[config.mk]
export PLATFORM = ihp-sg13g2
export DESIGN_NAME = imm_encode
export DESIGN_NICKNAME = d
export VERILOG_FILES = /design/src/rtl/imm_encode_pkg.sv /design/src/rtl/imm_encode_field_pack.sv /design/src/rtl/imm_encode.sv
export SDC_FILE = /design/constraint.sdc
export NUM_CORES = 1
export LEC_CHECK = 0
export BUFFER_PORTS_ARGS = -buffer_cell sg13g2_buf_2
export CORE_UTILIZATION = 58
export DETAILED_ROUTE_END_ITERATION = 7
export MAX_ROUTING_LAYER = Metal4
export PLACE_DENSITY = 0.84
export SLEW_MARGIN = 20
export SYNTH_ARGS = -nofsm -noshare
export SYNTH_HDL_FRONTEND = slang
export SYNTH_SLANG_ARGS = --single-unit
export TNS_END_PERCENT = 10
[constraint.sdc]
create_clock -name clk -period 2.3 [get_ports clk]
set_clock_uncertainty 0.1 [all_clocks]
set_input_delay 0.46 -clock clk [delete_from_list [all_inputs] [get_ports clk]]
set_output_delay 0.46 -clock clk [all_outputs]
set_load 0.03 [all_outputs]
[src/rtl/imm_encode_pkg.sv]
// Shared immediate-format codes and helpers for the immediate encoder and sign-extender.
package imm_encode_pkg;

  localparam logic [1:0] IMM_I = 2'b00;
  localparam logic [1:0] IMM_S = 2'b01;
  localparam logic [1:0] IMM_B = 2'b10;
  localparam logic [1:0] IMM_J = 2'b11;

  // True when every bit of v from position lsb upward equals the sign bit,
  // i.e. v survives truncation to lsb+1 bits as a signed value.
  function automatic logic fits_signed(input logic [31:0] v, input int unsigned lsb);
    logic signed [31:0] w_shifted;
    w_shifted = $signed(v) >>> lsb;
    return (w_shifted == 32'sd0) || (w_shifted == -32'sd1);
  endfunction

endpackage

[src/rtl/imm_encode_field_pack.sv]
// Combinational immediate scatter into instruction fields plus range/alignment check.
module imm_field_pack
  import imm_encode_pkg::*;
#(
  parameter bit CHECK_RANGE = 1'b1
) (
  input  logic [31:0] i_imm,
  input  logic [1:0]  i_src,
  input  logic [31:0] i_base,
  output logic [31:0] o_instr,
  output logic        o_err
);

  logic w_range_ok;
  logic w_aligned;

  always_comb begin
    o_instr    = i_base;
    w_range_ok = 1'b1;
    w_aligned  = 1'b1;
    case (i_src)
      IMM_I: begin
        o_instr[31:20] = i_imm[11:0];
        w_range_ok     = fits_signed(i_imm, 11);
      end
      IMM_S: begin
        o_instr[31:25] = i_imm[11:5];
        o_instr[11:7]  = i_imm[4:0];
        w_range_ok     = fits_signed(i_imm, 11);
      end
      IMM_B: begin
        o_instr[31]    = i_imm[12];
        o_instr[30:25] = i_imm[10:5];
        o_instr[11:8]  = i_imm[4:1];
        o_instr[7]     = i_imm[11];
        w_range_ok     = fits_signed(i_imm, 12);
        w_aligned      = ~i_imm[0];
      end
      default: begin
        o_instr[31]    = i_imm[20];
        o_instr[30:21] = i_imm[10:1];
        o_instr[20]    = i_imm[11];
        o_instr[19:12] = i_imm[19:12];
        w_range_ok     = fits_signed(i_imm, 20);
        w_aligned      = ~i_imm[0];
      end
    endcase
    // Out-of-range words are still packed (truncated); only the flag reports it.
    o_err = CHECK_RANGE ? ~(w_range_ok & w_aligned) : 1'b0;
  end

endmodule

[src/rtl/imm_encode.sv]
// Two-stage valid/ready immediate encoder: stage 1 holds the raw word, stage 2 the
// packed instruction and error flag; saturating count of delivered error words.
module imm_encode
  import imm_encode_pkg::*;
#(
  parameter int CNT_W       = 16,
  parameter bit CHECK_RANGE = 1'b1
) (
  input  logic             clk,
  input  logic             rst_n,
  input  logic             in_valid,
  output logic             in_ready,
  input  logic [31:0]      Imm,
  input  logic [1:0]       ImmSrc,
  input  logic [31:0]      Base,
  output logic             out_valid,
  input  logic             out_ready,
  output logic [31:0]      Instr,
  output logic             Err,
  output logic [CNT_W-1:0] err_count
);

  localparam logic [CNT_W-1:0] CNT_MAX = '1;

  logic             r_rdy_en;
  logic             r_s1_full;
  logic [31:0]      r_s1_imm;
  logic [1:0]       r_s1_src;
  logic [31:0]      r_s1_base;
  logic             r_s2_full;
  logic [31:0]      r_instr;
  logic             r_err;
  logic [CNT_W-1:0] r_cnt;

  logic [31:0] w_pack_instr;
  logic        w_pack_err;
  logic        w_s2_load;
  logic        w_s1_adv;
  logic        w_s1_load;
  logic        w_in_acc;
  logic        w_out_acc;

  imm_field_pack #(.CHECK_RANGE(CHECK_RANGE)) u_pack (
    .i_imm   (r_s1_imm),
    .i_src   (r_s1_src),
    .i_base  (r_s1_base),
    .o_instr (w_pack_instr),
    .o_err   (w_pack_err)
  );

  assign w_s2_load = ~r_s2_full | out_ready;
  assign w_s1_adv  = r_s1_full & w_s2_load;
  assign w_s1_load = ~r_s1_full | w_s1_adv;
  // r_rdy_en keeps in_ready low during reset and until the first edge after release.
  assign in_ready  = r_rdy_en & w_s1_load;
  assign w_in_acc  = in_valid & in_ready;
  assign w_out_acc = r_s2_full & out_ready;

  always_ff @(posedge clk or negedge rst_n) begin
    if (!rst_n) begin
      r_rdy_en  <= 1'b0;
      r_s1_full <= 1'b0;
      r_s1_imm  <= 32'd0;
      r_s1_src  <= 2'd0;
      r_s1_base <= 32'd0;
      r_s2_full <= 1'b0;
      r_instr   <= 32'd0;
      r_err     <= 1'b0;
      r_cnt     <= '0;
    end else begin
      r_rdy_en <= 1'b1;
      if (w_s2_load) begin
        r_s2_full <= r_s1_full;
        if (r_s1_full) begin
          r_instr <= w_pack_instr;
          r_err   <= w_pack_err;
        end
      end
      if (w_s1_load) begin
        r_s1_full <= w_in_acc;
        if (w_in_acc) begin
          r_s1_imm  <= Imm;
          r_s1_src  <= ImmSrc;
          r_s1_base <= Base;
        end
      end
      if (w_out_acc && r_err && (r_cnt != CNT_MAX)) begin
        r_cnt <= r_cnt + 1'b1;
      end
    end
  end

  assign out_valid = r_s2_full;
  assign Instr     = r_instr;
  assign Err       = r_err;
  assign err_count = r_cnt;

endmodule

# Yosys cells after proc, flatten, opt, wreduce, memory -nomap -nowiden
# Cells that the tools add are included.
# word_totals
ff_bits	111
output_inout_bits	51
word_cells	47
# classes
addsub	1
eq_ne	6
muxes	6
bitwise	11
n_reduce_logical	14
# ops
cell	n
$logic_not A32 Y1	3
$eq A21 B1 Y1 const B	1
$eq A20 B1 Y1 const B	1
$pmux W5 S2	2
$add A16 B1 Y16 const B	1
$ne A16 B16 Y1 const B	1
$pmux W7 S2	1
$eq A12 B1 Y1 const B	1
$mux W8	1
$and A1 B1 Y1	5
$not A1 Y1	4
$reduce_and A2 Y1	2
$reduce_or A2 Y1	2
$logic_or A1 B1 Y1	3
$reduce_or A3 Y1	1
$eq A2 B1 Y1 const B	1
$eq A2 B2 Y1 const B	1
$logic_and A1 B1 Y1	2
$logic_not A2 Y1	1
$or A1 B1 Y1	2
$pmux W1 S2	1
$mux W1	1

# Depth between registers and ports, before layout
# depth
depth_word	7
ltp_mapped	6

# Modules after synthesis
# Synthesis repeated with hierarchy kept, for this count alone.
# hier_totals
hier_cells	366
hier_area_um2	9244.3
# by_module_without_submodules
module	instances	cells_each	area_per_inst_um2
imm_encode	1	297	8413.3
imm_field_pack	1	69	831.0

# Least setup slack after synthesis
# No wires, ideal clock.
# synth_timing
path_kind	input port to flip-flop
startpoint	input out_ready
endpoint	register r_s1_src[1]
t_arrival_ns	1.227
t_required_ns	2.078
setup_slack_ns	0.851
cell_stages	6
cell_sequence	nand3b_1 > and2_1 > nand2_1 > buf_1 > buf_2 > mux2_1
# synth_via
elab_chain_cells	6
# synth_rtl
element	line_no	text
from (decl)	imm_encode.sv:17	input logic out_ready,
$or A1 B1 Y1	imm_encode.sv:51	assign w_s2_load = ~r_s2_full | out_ready;
$and A1 B1 Y1	imm_encode.sv:52	assign w_s1_adv = r_s1_full & w_s2_load;
$or A1 B1 Y1	imm_encode.sv:53	assign w_s1_load = ~r_s1_full | w_s1_adv;
$and A1 B1 Y1	imm_encode.sv:55	assign in_ready = r_rdy_en & w_s1_load;
named net in_ready	imm_encode.sv:12	output logic in_ready,
$and A1 B1 Y1	imm_encode.sv:56	assign w_in_acc = in_valid & in_ready;
$reduce_and A2 Y1 (no source line)	--	
to (signal assigned)	imm_encode.sv:83	r_s1_src <= ImmSrc;
to (decl)	imm_encode.sv:28	logic [1:0] r_s1_src;
# The timed path passes the listed nets, and every way through them passes these cells.
# A chain may end at the register's enable or synchronous reset.

# Final worst setup path
# layout_timing
startpoint	register r_cnt[0], in the netlist err_count[0]
endpoint	register r_cnt[14], in the netlist err_count[14]
# layout_via
elab_chain_cells	2
word_cells_on_any_way	3
# layout_rtl
element	line_no	text
from (decl)	imm_encode.sv:33	logic [CNT_W-1:0] r_cnt;
from (signal assigned)	imm_encode.sv:88	r_cnt <= r_cnt + 1'b1;
branches (longest 2 deep; another with $add A16 B1 Y16)	--	
# Several ways; the timed one is not identified.

==> impl_metrics.toml <==
[worst_setup_path]
cp-startpoint = "err_count[0]"
critPathArrivalTime_ps = 1620
r2r_start = "err_count[0]"
path_cells = "and4_1 > and3_2 > nand3_1 > nor3_2 > mux2_1"
path_class = "flop to flop"
crit_required_ps = 2420
cpPeakStageDelay_ps = 320
start_kind = "flop"
slowest_stage = "nand3_1"
critPathCaptureType = "flop"
crit_path_max_fanout = 8

[finish]
multi_input_area_um2 = 2950
finalNetCount = 580
num_antenna_cells = 0
fillers = 588
layout.area.seq_um2 = 5440
drive_gt1_frac = 0.269
finalNonFillerCells = 509
syn_to_final_growth_pct = 18.5
finalInstanceArea_um2 = 10200

[logic_synthesis]
syn_area_per_cell_um2 = 24.1
synthSimpleGateAreaFrac = 0.0968
synth_top_area_frac = 0.635
synth_xor_area_frac = 0.0203
synth_comb_area_leader = "multiplexers"
synth_compound_area_frac = 0.0328
synthCells = 355
ys_ff_latch = 111
synth-seq-area-share = 0.635
yosys-top-cells-area = "dfrbpq_1 (63%), mux2_1 (19%), nand2_1 (1.9%), o21ai_1 (1.6%), a21oi_1 (1.4%)"
yosys_warnings = 1
syn-cell-area_um2 = 8570
synth.largest_area_cell = "dfrbpq_1"
synth.area.mux_share = 0.195
synthDistinctLibCells = 29
synth_fp_nets = 425
ys.flop_type = "dfrbpq_1"

[place]
io_buffer_count = 113
dp_slack_ps = 586
place.gp.congestion = 0.626
dpl_cell_area_um2 = 9750
hpwl_um = 11400
place_inst = 491

[run]
maxCapViolations = 0

[floorplan]
start_util = 0.604
core_area_um2 = 14200
fp-row-count = 31
die-width_um = 157
ios = 121
fp.dieH_um = 157
tapCellCount = 0
die-area_um2 = 24500

[power_and_ir_drop]
seqPwrFrac = 0.637
clkPwrFrac = 0.180
p_leak_uw = 0.328
swShare = 0.213
p_comb_frac = 0.183
p_int_uw = 4110
power_switching_uw = 1110
cellPowerDensity_nw_per_um2 = 515
ir_drop_mv = 4.17

[global_route]
grt_usage = 0.110
grt_pass1_wl_um = 22100
grt-ovfl-total = 0
antenna_found_initial = 0
first_global_vias = 3320
grt_max_degree = 17

[worst_hold_path]
hold_start = "Instr[13]"
hold_class = "flop to flop"

[drt]
wire_per_inst_um = 28.0
wirelength_um = 14300
ant_nets = 0
drtIter0Drc = 139
first_pass_iters = 6
avgViaCountPerCell = 6.05
drcViolationCount = 0
dr_total_vias = 3080

[clock_network]
cts_tree = "built"
cts-root-buf = "buf_4"
clock-sinks = 111
clk_pin_slew_ps = 40
hold_buffers = 0
cts_buffer_depth = 2
cts_inserted_buffers = 17
htree_levels = 4
postCtsSetupBuffers = 0
clock_latency_ps = 340
cts_resized = 0

[sta]
fin_ws_ps = 797
drv_fanout = 1
report.final.slew_viol_count = 0
fmax_mhz = 665
finalHoldViolations = 0
rsz0062_at_grt = "false"
finalSetupViolations = 0
period_minus_slack_ps = 1500
min_period_over_period = 0.654
maxSlewHeadroom = 0.787
worstMarginPinSlew_ps = 534
finalSetupTns_ps = 0

[run_status]
violations = "fanout limit"
status = "finished, violations left"
cells in the final DEF, fill, tap and decap left out:
cell type / instances
nor3_1: 7
a21oi_1: 13
mux2_1: 92
xor2_1: 5
a21o_1: 1
nor2_1: 6
buf_2: 114
and3_2: 1
nor4_1: 5
inv_1: 5
nor2b_1: 1
nor2_2: 1
buf_8: 17
nor4_2: 2
o21ai_1: 15
and2_1: 12
buf_1: 38
a221oi_1: 1
tiehi: 1
nand4_1: 9
xnor2_1: 7
and3_1: 1
nand3b_1: 1
nand3_1: 10
buf_4: 1
and4_1: 2
dfrbpq_1: 111
nor3_2: 1
nand2_1: 22
nand2b_1: 7
per-stage QoR:
| step | total power [µW] | hold slack, ps | utilization |
|---|---|---|---|
| after floorplan | 3930 | 182 | - |
| after global placement | 4290 | 172 | 0.688 |
| after detailed placement | 4320 | 178 | 0.688 |
| after CTS | 5270 | 189 | 0.716 |
| after global routing | 5420 | 171 | 0.716 |
| final | 5230 | 187 | 0.716 |
layer usage:
| metal | wire, µm | up-vias | global-route usage |
|---|---|---|---|
| Metal1 | - | 1663 | - |
| Metal3 | 6110 | 48 | 0.123 |
| Metal5 | 0 | - | - |
| Metal2 | 7900 | 1369 | 0.205 |
| Metal4 | 249 | 0 | 0 |
registers in the layout (all words and copies together) (netlist names):
name / count
r_rdy_en: 1
r_s1_base: 25
r_s1_full: 1
r_s1_src: 2
err_count: 16
r_s1_imm: 32
out_valid: 1
Instr: 32
Err: 1
path summary, 6_finish.rpt:
kind	end	cells past startpoint	slack, ps
max in group asynchronous	r_s1_base[7]	3	1300
hold / removal	Instr[13]	2	190
setup reg to reg	err_count[14]	5	800
setup / recovery	err_count[14]	5	800
hold reg to reg	Instr[13]	2	190
min in group asynchronous	r_s1_imm[16]	1	270
cell families after synthesis:
kind of cell,after synthesis
AO/OA/AOI/OAI,30
XOR/XNOR,12
multiplexers,92
AND/OR/NAND/NOR,88
flip-flops,111
buffers and inverters,21
other,1
cells in the mapped netlist, types with 2 or more instances:
cell type and instances:
and4_1 2, nand4_1 9, buf_1 8, nand2b_1 7, o21ai_1 15, nand2_1 22
dfrbpq_1 111, a21oi_1 13, buf_2 8, nor3_1 7, inv_1 4, nor2_1 6
mux2_1 92, nor4_1 5, nor4_2 2, and2_1 12, xor2_1 5, nand3_1 10
xnor2_1 7
power groups by stage:
stage / Combinational [µW] / Clock, µW / Sequential (µW)
after floorplan: 380 / 0 / 3550
after global placement: 947 / 0 / 3340
after detailed placement: 965 / 0 / 3360
after CTS: 970 / 966 / 3330
after global routing: 1030 / 1020 / 3370
final: 957 / 943 / 3330
critical path, delay by kind of cell, from the launching register on:
family	cells	cell delay, ps
and+or+nand+nor	4	840
DFF	1	250
muxes	1	190
final cells by class:
class,instances,area share
sequential,111,0.536
multi-input combinational,222,0.291
timing repair buffer,153,0.131
clock buffer,17,0.0386
inverter,4,0.00214
tie,1,0.000715
clock inverter,1,0.000536
(Power assumes the default switching activity.)
